--- src/rtl/vga_timing_gen.sv ---
`default_nettype none
// ============================================================================
// Module   : vga_timing_gen
// Brief    : Free-running VGA pixel/line counters with registered sync and
//            blank flags aligned to the counts. Optional frame_start pulse
//            is built when VGA_FRAME_TICK_EN is defined.
// Revision : 1.0 - initial release
// ============================================================================
module vga_timing_gen #(
    parameter int H_ACTIVE = 800,
    parameter int H_FP     = 40,
    parameter int H_SYNC   = 128,
    parameter int H_BP     = 88,
    parameter int V_ACTIVE = 600,
    parameter int V_FP     = 1,
    parameter int V_SYNC   = 4,
    parameter int V_BP     = 23,
    parameter bit SYNC_POL = 1'b1
) (
    input  logic        clk,
    input  logic        rst,
    input  logic        en,
`ifdef VGA_FRAME_TICK_EN
    output logic        frame_start,
`endif
    output logic [10:0] hcount_out,
    output logic [10:0] vcount_out,
    output logic        h_sync_out,
    output logic        v_sync_out,
    output logic        h_blank_out,
    output logic        v_blank_out
);

    localparam int c_H_TOTAL = H_ACTIVE + H_FP + H_SYNC + H_BP;
    localparam int c_V_TOTAL = V_ACTIVE + V_FP + V_SYNC + V_BP;

    localparam logic [10:0] c_H_LAST       = 11'(c_H_TOTAL - 1);
    localparam logic [10:0] c_V_LAST       = 11'(c_V_TOTAL - 1);
    // Thresholds are 12 bits so a sync window ending exactly at 2048 stays exact
    localparam logic [11:0] c_H_ACT        = 12'(H_ACTIVE);
    localparam logic [11:0] c_H_SYNC_START = 12'(H_ACTIVE + H_FP);
    localparam logic [11:0] c_H_SYNC_END   = 12'(H_ACTIVE + H_FP + H_SYNC);
    localparam logic [11:0] c_V_ACT        = 12'(V_ACTIVE);
    localparam logic [11:0] c_V_SYNC_START = 12'(V_ACTIVE + V_FP);
    localparam logic [11:0] c_V_SYNC_END   = 12'(V_ACTIVE + V_FP + V_SYNC);

    generate
        if (c_H_TOTAL > 2048 || c_V_TOTAL > 2048) begin : g_total_check
            $error("vga_timing_gen: H or V total exceeds 2048");
        end
    endgenerate

    logic [10:0] r_hcount;
    logic [10:0] r_vcount;
    logic        r_h_sync;
    logic        r_v_sync;
    logic        r_h_blank;
    logic        r_v_blank;

    logic        w_h_last;
    logic        w_v_last;
    logic [10:0] w_h_next;
    logic [10:0] w_v_next;
    logic [11:0] w_h_next_x;
    logic [11:0] w_v_next_x;
    logic        w_h_sync_act;
    logic        w_v_sync_act;

    always_comb begin
        w_h_last     = (r_hcount == c_H_LAST);
        w_v_last     = (r_vcount == c_V_LAST);
        w_h_next     = w_h_last ? 11'd0 : r_hcount + 11'd1;
        w_v_next     = r_vcount;
        if (w_h_last) begin
            w_v_next = w_v_last ? 11'd0 : r_vcount + 11'd1;
        end
        w_h_next_x   = {1'b0, w_h_next};
        w_v_next_x   = {1'b0, w_v_next};
        w_h_sync_act = (w_h_next_x >= c_H_SYNC_START) && (w_h_next_x < c_H_SYNC_END);
        w_v_sync_act = (w_v_next_x >= c_V_SYNC_START) && (w_v_next_x < c_V_SYNC_END);
    end

    // Flags are derived from the next counts so they land with the counts they describe
    always_ff @(posedge clk or posedge rst) begin
        if (rst) begin
            r_hcount  <= 11'd0;
            r_vcount  <= 11'd0;
            r_h_sync  <= ~SYNC_POL;
            r_v_sync  <= ~SYNC_POL;
            r_h_blank <= 1'b0;
            r_v_blank <= 1'b0;
        end else if (en) begin
            r_hcount  <= w_h_next;
            r_vcount  <= w_v_next;
            r_h_sync  <= w_h_sync_act ? SYNC_POL : ~SYNC_POL;
            r_v_sync  <= w_v_sync_act ? SYNC_POL : ~SYNC_POL;
            r_h_blank <= (w_h_next_x >= c_H_ACT);
            r_v_blank <= (w_v_next_x >= c_V_ACT);
        end
    end

`ifdef VGA_FRAME_TICK_EN
    logic r_frame_start;

    // Cleared whenever en is low, so the pulse never outlasts one clock
    always_ff @(posedge clk or posedge rst) begin
        if (rst) begin
            r_frame_start <= 1'b0;
        end else begin
            r_frame_start <= en && w_h_last && w_v_last;
        end
    end

    assign frame_start = r_frame_start;
`endif

    assign hcount_out  = r_hcount;
    assign vcount_out  = r_vcount;
    assign h_sync_out  = r_h_sync;
    assign v_sync_out  = r_v_sync;
    assign h_blank_out = r_h_blank;
    assign v_blank_out = r_v_blank;

endmodule
`default_nettype wire

--- config.mk ---
export PLATFORM = asap7
export DESIGN_NAME = vga_timing_gen
export DESIGN_NICKNAME = d
export VERILOG_FILES = /design/src/rtl/vga_timing_gen.sv
export SDC_FILE = /design/constraint.sdc
export NUM_CORES = 1
export LEC_CHECK = 0
export BUFFER_PORTS_ARGS = -buffer_cell BUFx2_ASAP7_75t_R
export CAP_MARGIN = 20
export CORE_MARGIN = 1
export CORE_UTILIZATION = 30
export CORNER = BC
export DETAILED_ROUTE_END_ITERATION = 16
export PLACE_DENSITY = 0.51
export SETUP_SLACK_MARGIN = 10.0
export SLEW_MARGIN = 20
export SYNTH_ARGS = -nofsm -noshare
export SYNTH_HDL_FRONTEND = slang
export SYNTH_SLANG_ARGS = --single-unit
--- constraint.sdc ---
# times in ps, capacitances in fF
create_clock -name clk -period 310 [get_ports clk]
set_input_delay 0 -clock clk [delete_from_list [all_inputs] [get_ports clk]]
set_output_delay 0 -clock clk [all_outputs]
set_load 1 [all_outputs]
==> results by group, run 1 <==
Finish
  • Area delta synth->final: 18.7%
  • Antenna diodes: 0
  • Fillcell total: 433
  • FF+latch area: 9.86 µm²
  • Multi-input logic area: 13.2 µm²
  • Nets: 238
  • Ratio of cells with drive above 1 in the final layout: 31.8%

Drt
  • Wl on M2: 206 µm
  • Via count: 1843
  • DRC Markers: 0
  • Aggregate routed wire length: 520 µm
  • Routed wire per std cell: 1.74 µm
  • Vias/cell: 6.16
  • WL M4: 40 µm
  • DR iter-0 viols: 40
  • Pre-antenna DRT Iters: 3
  • Post-DRT Antenna Nets: 0
  • Routed M3 length: 259 µm

Die
  • IO Count: 29
  • Initial Utilization: 31.0%
  • Die Wd: 11.1 µm
  • Vert. Die Dim: 11.1 µm
  • Core ar.: 80.8 µm²
  • Num rows: 33
  • Die ar.: 124 µm²

STA
  • Final setup fails: 0
  • Fin. max-slew vios: 0
  • Setup TNS: 0 ps
  • RSZ-0062 raised after global routing: no
  • Tcrit/Tclk final: 85.2%
  • F_max: 3790 MHz
  • Final Skew: 3.63 ps
  • Relative slew slack: 48.1%
  • Worst-Margin Slew: 166 ps
  • Endpoints failing hold: 0
  • Worst hold slack: 0.0791 ps
  • Min Tclk post-route: 264 ps

Synth
  • Main synth FF type: DFFASRHQNx1
  • Seq/Total Area, Yosys: 39.3%
  • Async set-reset flop share out of synthesis: 100%
  • Average size of a mapped cell: 0.137 µm²
  • Synthesized area: 25.0 µm²
  • Netlist cell types: 33
  • Post-Syn Instances: 183
  • Synthesis-stage register bit count: 26
  • Synth Warn #: 1

CTS
  • Post-CTS sizing: 0
  • Num CTS Buffers: 3
  • Clk root buf: BUFx2
  • CTS Buffer Depth: 2
  • Clk Latency, worst-skew pair: 38 ps
  • CTS tree: done
  • Clk pin slew, worst setup/hold paths: 32 ps
  • CTS H-Tree Depth: 1
  • Clk sink count: 26

Critical path
  • Cell chain of the critical path: AND3x1 > AND3x1 > AND3x1 > XNOR2x2 > AND4x2 > OA31x2
  • Startpoint Class: flip-flop
  • Crit end category: flip-flop
  • CP dominant cell by count: AND3x1
  • Crit-path slowest cell: DFFASRHQNx1
  • CP Class: reg -> reg
  • Critical path fanouts, max: 12
  • Critical Path RT: 336 ps
  • Arr. time, crit path: 290 ps
  • CP peak stage delay: 60 ps

Global routing
  • First-pass GRT wire length: 853 µm
  • Gr usage total: 5.29%
  • Most Crowded Layer GR: M2
  • Vias in the first global route: 1800
  • Largest net degree at the start of global routing: 27
  • M4 usage: 1.50%
  • Total global routing overflow: 0
  • M3 Track Usage GR: 10.9%
  • GR Layer Usage M2: 11.8%

Pwr
  • Power Total: 0.463 mW
  • PwrDens: 15600 nW/µm²
  • Leak: 15.7 nW
  • VDD IR max: 3.17 mV

Hold path
  • Worst min path class: in -> async

Place
  • Placer Congestion: 0.527
  • Dpl hpwl: 379 µm
  • Port bufs: 28

Status
  • Status: finished clean

Run
  • Max-cap violations: 0
worst max-delay path: cells and delay by family, from the launching register on:
family	cells	cell delay, ps
simple gates	4	141
compound gates	1	21
flops	1	60
xor+xnor	1	27
layer usage:
metal	up-vias	part of all wire, %
M1	704	-
M2	1033	40
M3	87	50
M4	19	7.7
M5	0	2.5
M6	0	0
M7	-	0
Yosys cell counts, drive strengths merged (2+ instances only):
library cell	count	area, µm²
OAI21	2	0.233
BUF	7	0.671
AND3	14	1.22
OR5	3	0.350
AO31	3	0.700
AND4	3	0.321
NAND2	5	0.437
NOR2	12	1.05
OA21	3	0.306
OA211	5	0.583
AND2	9	0.787
OR3	10	0.933
XNOR2	12	1.92
DFFASRHQN	26	9.86
INV	30	1.31
AO32	3	0.350
AO21	8	0.700
OR4	12	1.24
OA31	2	0.437
AOI21	4	0.467
OR2	4	0.350
layout by cell type, fill, tap and decap left out, drive strengths merged, types with 3 or more instances in the layout:
| cell | instances |
|---|---|
| BUF | 32 |
| INV | 30 |
| DFFASRHQN | 26 |
| TIEHI | 26 |
| AND3 | 14 |
| NOR2 | 12 |
| XNOR2 | 12 |
| OR4 | 12 |
| OR3 | 10 |
| AND2 | 9 |
| AO21 | 8 |
| NAND2 | 5 |
| OA211 | 5 |
| OR2 | 4 |
| AOI21 | 4 |
| AO31 | 3 |
| OA21 | 3 |
| AO32 | 3 |
| OR5 | 3 |
| AND4 | 3 |
cell type report:
type | count | share of cell area, %
tie cells | 26 | 3.83
inverters | 30 | 4.41
flip-flops and latches | 26 | 33.2
repair buffers | 29 | 7.11
well taps | 66 | 6.47
clock buffers | 3 | 0.736
multi-input cells | 119 | 44.3
flip-flops by register name, summed over array words and instances (netlist names):
signal       count
v_blank_out      1
h_sync_out       1
vcount_out      11
h_blank_out      1
hcount_out      11
v_sync_out       1
kinds of logic (layout without fill, tap and decap cells):
logic type             after synthesis  in the layout  synth area share, %
AND/OR/NAND/NOR                     73             73                 27.4
AO/OA/AOI/OAI                       34             34                 17.5
other                                1             26                0.175
buffers and inverters               37             62                 7.92
XOR/XNOR                            12             12                 7.68
flip-flops                          26             26                 39.3
where the power goes:
part,switching (mW),internal (mW),total [mW]
clock network,0.0384,0.0134,0.0518
registers,0.0486,0.159,0.208
logic,0.0905,0.113,0.204
total,0.178,0.286,0.463
repair_timing:
| action | 4_1_cts | 5_1_grt |
|---|---|---|
| hold buffers | 1 | 0 |
| setup buffers | 0 | 0 |
| hold endpoints to repair | 5 | 0 |
| endpoints found under the setup margin | 0 | 0 |
path summary, 6_finish.rpt:
path,slack [ps],cells past startpoint,endpoint,start
hold reg to reg,39,1,h_blank_out$_DFFE_PP0P_,h_blank_out$_DFFE_PP0P_
hold / removal,0.08,2,hcount_out[1]$_DFFE_PP0P_,rst
setup reg to reg,46,6,v_blank_out$_DFFE_PP0P_,hcount_out[5]$_DFFE_PP0P_
setup / recovery,46,6,v_blank_out$_DFFE_PP0P_,hcount_out[5]$_DFFE_PP0P_
max in group asynchronous,284,2,vcount_out[2]$_DFFE_PP0P_,rst
min in group clk,10,3,vcount_out[4]$_DFFE_PP0P_,en
per-stage QoR:
step                      cells  util [%]  cell area [µm²]  setup WS (ps)
after floorplan             208         -             26.1           84.2
after global placement      295      36.4             29.4           55.6
after detailed placement    295      36.4             29.4           52.3
after CTS                   299      36.8             29.7           47.5
after global routing        299      36.8             29.7           38.5
final                       299      36.8             29.7           45.9
(Power assumes the default switching activity.)
==> inputs of run 2 (changes only) <==
==> constraint.sdc (replaced) <==
# times in ps, capacitances in fF
create_clock -name clk -period 298 [get_ports clk]
set_input_delay 0 -clock clk [delete_from_list [all_inputs] [get_ports clk]]
set_output_delay 0 -clock clk [all_outputs]
set_load 1 [all_outputs]
==> run 2 against run 1 <==
Compared with the run above: the run now ends with hold timing unresolved; critical path type unchanged; global-route usage barely moved; first-iteration DRC count fell by 33%; cell area rose by 1.5%; die area did not move; setup slack improved by 2.2 ps; clock skew barely moved; flip-flop and latch count did not move; register-to-register slack improved by 2 ps; highest routed layer unchanged.
==> results by group, run 2 (synthesized netlist as in run 1, its figures left out) <==
Status
  • Status: finished, violations left
  • Failing checks: hold timing

Drt
  • WL M4: 31 µm
  • DRC Markers: 0
  • DR iter-0 viols: 27
  • Vias/cell: 6.01
  • Aggregate routed wire length: 525 µm
  • Post-DRT Antenna Nets: 0
  • Pre-antenna DRT Iters: 4
  • Via count: 1821
  • Routed wire per std cell: 1.73 µm
  • Wl on M2: 223 µm
  • Routed M3 length: 254 µm

Critical path
  • CP Buf/Inv Count: 0
  • Crit-path slowest cell: DFFASRHQNx1
  • CP top delay family: simple AND/OR/NAND/NOR gates
  • Cell chain of the critical path: AND3x1 > AND3x1 > AND3x1 > XNOR2x2 > AND4x2 > OA31x2
  • Startpoint Class: flip-flop
  • CP Class: reg -> reg
  • CP dominant cell by count: AND3x1
  • Crit end category: flip-flop
  • CP peak stage delay: 60 ps
  • Critical Path RT: 326 ps
  • Critical path fanouts, max: 8
  • Arr. time, crit path: 278 ps

CTS
  • CTS tree: done
  • Post-CTS Hold Buffers: 1
  • CTS H-Tree Depth: 1
  • Setup Buffers After CTS: 0
  • Clk pin slew, worst setup/hold paths: 34 ps
  • Num CTS Buffers: 3
  • Clk sink count: 26
  • CTS Buffer Depth: 2
  • Post-CTS sizing: 0
  • Clk root buf: BUFx2
  • Clk Latency, worst-skew pair: 38 ps

Hold path
  • Worst min path class: in -> async

STA
  • Relative slew slack: 49.2%
  • Tcrit/Tclk final: 83.9%
  • Min Tclk post-route: 250 ps
  • F_max: 4000 MHz
  • Final setup fails: 0
  • Final Skew: 3.63 ps
  • Endpoints failing hold: 12
  • Fin. max-slew vios: 0
  • RSZ-0062 raised after global routing: no
  • Setup TNS: 0 ps
  • Worst-Margin Slew: 163 ps
  • Fin worst setup slack: 48.1 ps
  • Worst hold slack: -1.88 ps

Die
  • Num rows: 33
  • Core ar.: 80.8 µm²
  • Die ar.: 124 µm²
  • IO Count: 29
  • Initial Utilization: 31.0%
  • Vert. Die Dim: 11.1 µm
  • Die Wd: 11.1 µm

Global routing
  • Vias in the first global route: 1706
  • First-pass GRT wire length: 847 µm
  • Gr usage total: 5.30%
  • Total global routing overflow: 0
  • Largest net degree at the start of global routing: 27

Pwr
  • Combinational cell fraction of total power: 42.6%
  • Net Sw Power: 0.187 mW
  • Clk network pwr share: 14.2%
  • Power Total: 0.500 mW
  • Switching share of total power: 37.4%
  • Leak: 16.2 nW
  • VDD IR max: 2.96 mV
  • Int Power: 0.313 mW
  • Sequential group share of total power: 43.2%
  • PwrDens: 16600 nW/µm²

Finish
  • Antenna diodes: 0
  • Final Instance Area: 30.2 µm²
  • Most frequent cells in the layout: 32 x BUFx2, 30 x INVx1, 26 x DFFASRHQNx1, 26 x TIEHIx1, 14 x AND3x1
  • Fillcell total: 462
  • Area delta synth->final: 20.4%
  • Nets: 241
  • Ratio of cells with drive above 1 in the final layout: 32.9%
  • Most common cell after layout, fill and taps aside: BUFx2

Place
  • Placer Congestion: 0.537
  • Dpl hpwl: 385 µm
  • Port bufs: 28
  • Dpl ws: 52.7 ps
  • Area after detailed placement: 29.7 µm²

Run
  • Max-cap violations: 0
[run 2: metrics by stage]
step,util [%],instances
6_report,37.3,303
5_1_grt,37.3,303
3_5_place_dp,36.7,298
4_1_cts,37.3,303
2_1_floorplan,-,208
3_3_place_gp,36.7,298
[run 2: power groups by stage]
stage	clock network [mW]	registers (mW)	logic, mW
detailed placement	0	0.220	0.214
global route	0.0748	0.220	0.224
finish	0.0709	0.216	0.213
global placement	0	0.220	0.214
CTS	0.0725	0.216	0.216
floorplan	0	0.212	0.168
[run 2: metal layers]
layer	GRT usage [%]	share of wire, %	vias up
M7	0	0	-
M4	1.50	5.9	19
M5	1.36	2.9	0
M1	-	-	711
M2	12.4	42	1020
M6	0	0	0
M3	10.5	48	71
[run 2: worst paths after layout]
kind / end / slack [ps] / start / cells past startpoint
max: v_blank_out$_DFFE_PP0P_ / 48 / hcount_out[5]$_DFFE_PP0P_ / 6
max reg2reg: v_blank_out$_DFFE_PP0P_ / 48 / hcount_out[5]$_DFFE_PP0P_ / 6
min reg2reg: h_blank_out$_DFFE_PP0P_ / 39 / h_blank_out$_DFFE_PP0P_ / 1
min: hcount_out[2]$_DFFE_PP0P_ / -2 / rst / 2
min in group clk: vcount_out[10]$_DFFE_PP0P_ / 11 / en / 3
max in group asynchronous: vcount_out[9]$_DFFE_PP0P_ / 273 / rst / 2
[run 2: final cells by class]
type                            instances  area, µm²  share of cell area, %
Multi-Input combinational cell        119       13.2                   43.6
Tie cell                               26       1.14                   3.77
Clock buffer                            4      0.394                   1.30
Tap cell                               66       1.92                   6.38
Sequential cell                        26       9.86                   32.7
Timing Repair Buffer                   32       2.38                   7.88
Inverter                               30       1.31                   4.35
==> inputs of run 3 (changes only) <==
--- a/config.mk
+++ b/config.mk
@@ -11,7 +11,7 @@
 export CORE_UTILIZATION = 30
 export CORNER = BC
 export DETAILED_ROUTE_END_ITERATION = 16
-export PLACE_DENSITY = 0.51
+export PLACE_DENSITY = 0.53
 export SETUP_SLACK_MARGIN = 10.0
 export SLEW_MARGIN = 20
 export SYNTH_ARGS = -nofsm -noshare
==> constraint.sdc (replaced) <==
# times in ps, capacitances in fF
create_clock -name clk -period 210 [get_ports clk]
set_input_delay 0 -clock clk [delete_from_list [all_inputs] [get_ports clk]]
set_output_delay 0 -clock clk [all_outputs]
set_load 1 [all_outputs]
==> run 3 against run 2 <==
Compared with the run above: the run ends with setup timing unresolved; global-route usage increased by 0.39 points; clock skew grew 0.28 ps; clock-buffer cell count unchanged; maximum frequency rose by 17%; first-iteration DRC count increased by 11%; hold slack improved by 12 ps; die area did not move; power is 63% higher; critical path type unchanged; critical endpoint unchanged; largest power group is now combinational logic; highest routed layer unchanged.
==> results by group, run 3 (synthesized netlist as in run 1, its figures left out) <==
Finish
  • Most common cell after layout, fill and taps aside: BUFx3
  • Antenna diodes: 0
  • Most frequent cells in the layout: 37 x BUFx3, 33 x BUFx2, 28 x INVx1, 26 x DFFASRHQNx1, 26 x TIEHIx1
  • Core Util, Final: 42.1%
  • Ratio of cells with drive above 1 in the final layout: 45.1%
  • Fillcell total: 459
  • Nets: 277
  • Area delta synth->final: 35.8%

Global routing
  • Gr usage total: 5.68%
  • Vias in the first global route: 1903
  • Total global routing overflow: 0
  • Largest net degree at the start of global routing: 27
  • First-pass GRT wire length: 904 µm

Status
  • Status: finished, violations left
  • Failing checks: setup timing

Die
  • Vert. Die Dim: 11.1 µm
  • Die Wd: 11.1 µm
  • IO Count: 29
  • Core ar.: 80.8 µm²
  • Die ar.: 124 µm²
  • Initial Utilization: 31.0%
  • Num rows: 33

STA
  • RSZ-0062 raised after global routing: yes
  • Worst hold slack: 10.1 ps
  • Relative slew slack: 49.0%
  • Min Tclk post-route: 214 ps
  • Final setup fails: 1
  • Final Skew: 3.91 ps
  • Worst-Margin Slew: 163 ps
  • F_max: 4680 MHz
  • Fin. max-slew vios: 0
  • Fin worst setup slack: -3.51 ps
  • Tcrit/Tclk final: 102%
  • Endpoints failing hold: 0

Drt
  • Via count: 1947
  • Pre-antenna DRT Iters: 3
  • WL M4: 37 µm
  • Routed wire per std cell: 1.64 µm
  • Aggregate routed wire length: 555 µm
  • Routed M3 length: 282 µm
  • DRC Markers: 0
  • Wl on M2: 223 µm
  • Post-DRT Antenna Nets: 0
  • Highest metal used: M5
  • Vias/cell: 5.74
  • DR iter-0 viols: 30

CTS
  • Clk root buf: BUFx2
  • Num CTS Buffers: 3
  • CTS tree: done
  • CTS Buffer Depth: 2
  • CTS H-Tree Depth: 1
  • Clk sink count: 26
  • Clk pin slew, worst setup/hold paths: 33 ps
  • Clk Latency, worst-skew pair: 38 ps

Pwr
  • VDD IR max: 4.35 mV
  • PwrDens: 23900 nW/µm²
  • Leak: 20.1 nW
  • Power Total: 0.812 mW

Critical path
  • Critical path fanouts, max: 6
  • Arr. time, crit path: 240 ps
  • CP Buf/Inv Count: 0
  • CP top delay family: simple AND/OR/NAND/NOR gates
  • Cell chain of the critical path: OR4x1 > OR2x2 > OR3x1 > AOI211x1 > AND4x2 > OA31x2
  • CP peak stage delay: 54 ps
  • Startpoint Class: flip-flop
  • Crit end category: flip-flop
  • CP Class: reg -> reg
  • Crit-path slowest cell: DFFASRHQNx1
  • Critical Path RT: 236 ps

Place
  • Dpl hpwl: 410 µm
  • Dpl ws: 0.816 ps
  • Placer Congestion: 0.557
  • Port bufs: 28

Hold path
  • Worst min path class: in -> async

Run
  • Max-cap violations: 0
## run 3: cell count changes in the layout (fill, tap and decap cells not counted), moves of 2 or more
| cell | change |
|---|---|
| BUFx3 | +34 |
| INVx1 | -2 |
| AND3x4 | +4 |
| AND3x1 | -5 |
| INVx2 | +2 |
| AND3x2 | +2 |
## run 3: repair_timing
item	CTS	global route
gates cloned	1	0
pin swaps	9	6
resized for setup	4	2
hold buffers	2	0
setup endpoints to repair	6	8
setup buffers	3	4
hold endpoints to repair	4	0
## run 3: layout make-up
type	count	area, µm²	share of cell area (%)
multi-input combinational	120	13.9	41.0
clock buffer	4	0.394	1.16
sequential	26	9.86	29.0
inverter	30	1.34	3.94
tap	66	1.92	5.66
timing repair buffer	67	5.42	15.9
tie	26	1.14	3.34
## run 3: worst paths after layout
check / slack, ps / end / cells past startpoint / start
hold / removal: 10 / hcount_out[2]$_DFFE_PP0P_ / 3 / rst
setup reg to reg: -4 / v_blank_out$_DFFE_PP0P_ / 6 / hcount_out[4]$_DFFE_PP0P_
setup / recovery: -4 / v_blank_out$_DFFE_PP0P_ / 6 / hcount_out[4]$_DFFE_PP0P_
hold reg to reg: 40 / h_blank_out$_DFFE_PP0P_ / 1 / h_blank_out$_DFFE_PP0P_
max in group asynchronous: 173 / vcount_out[8]$_DFFE_PP0P_ / 3 / rst
min in group clk: 12 / h_blank_out$_DFFE_PP0P_ / 4 / en
## run 3: power breakdown
part           switching (mW)  total [mW]  internal (mW)
combinational           0.197       0.440          0.243
sequential             0.0381       0.273          0.235
clock                  0.0583      0.0995         0.0412
total                   0.293       0.812          0.519
## run 3: stage by stage
stage	cells	cell area, µm²	TNS [ps]
after global placement	325	32.4	0
after CTS	335	33.6	-8.45
after detailed placement	325	32.4	0
after floorplan	208	26.4	-19.5
after global routing	339	34.0	-13.0
final	339	34.0	-3.51
## run 3: routing by layer
layer  GRT usage (%)  vias up
M1                 -      784
M2              13.0     1064
M3              11.8       84
M4              1.40       15
M5              1.32        0
M6                 0        0
M7                 0        -
## run 3: tightest hold or removal path, cell delays in order
cell and delay [ps]:
BUFx2 10, BUFx2 12, INVx1 60
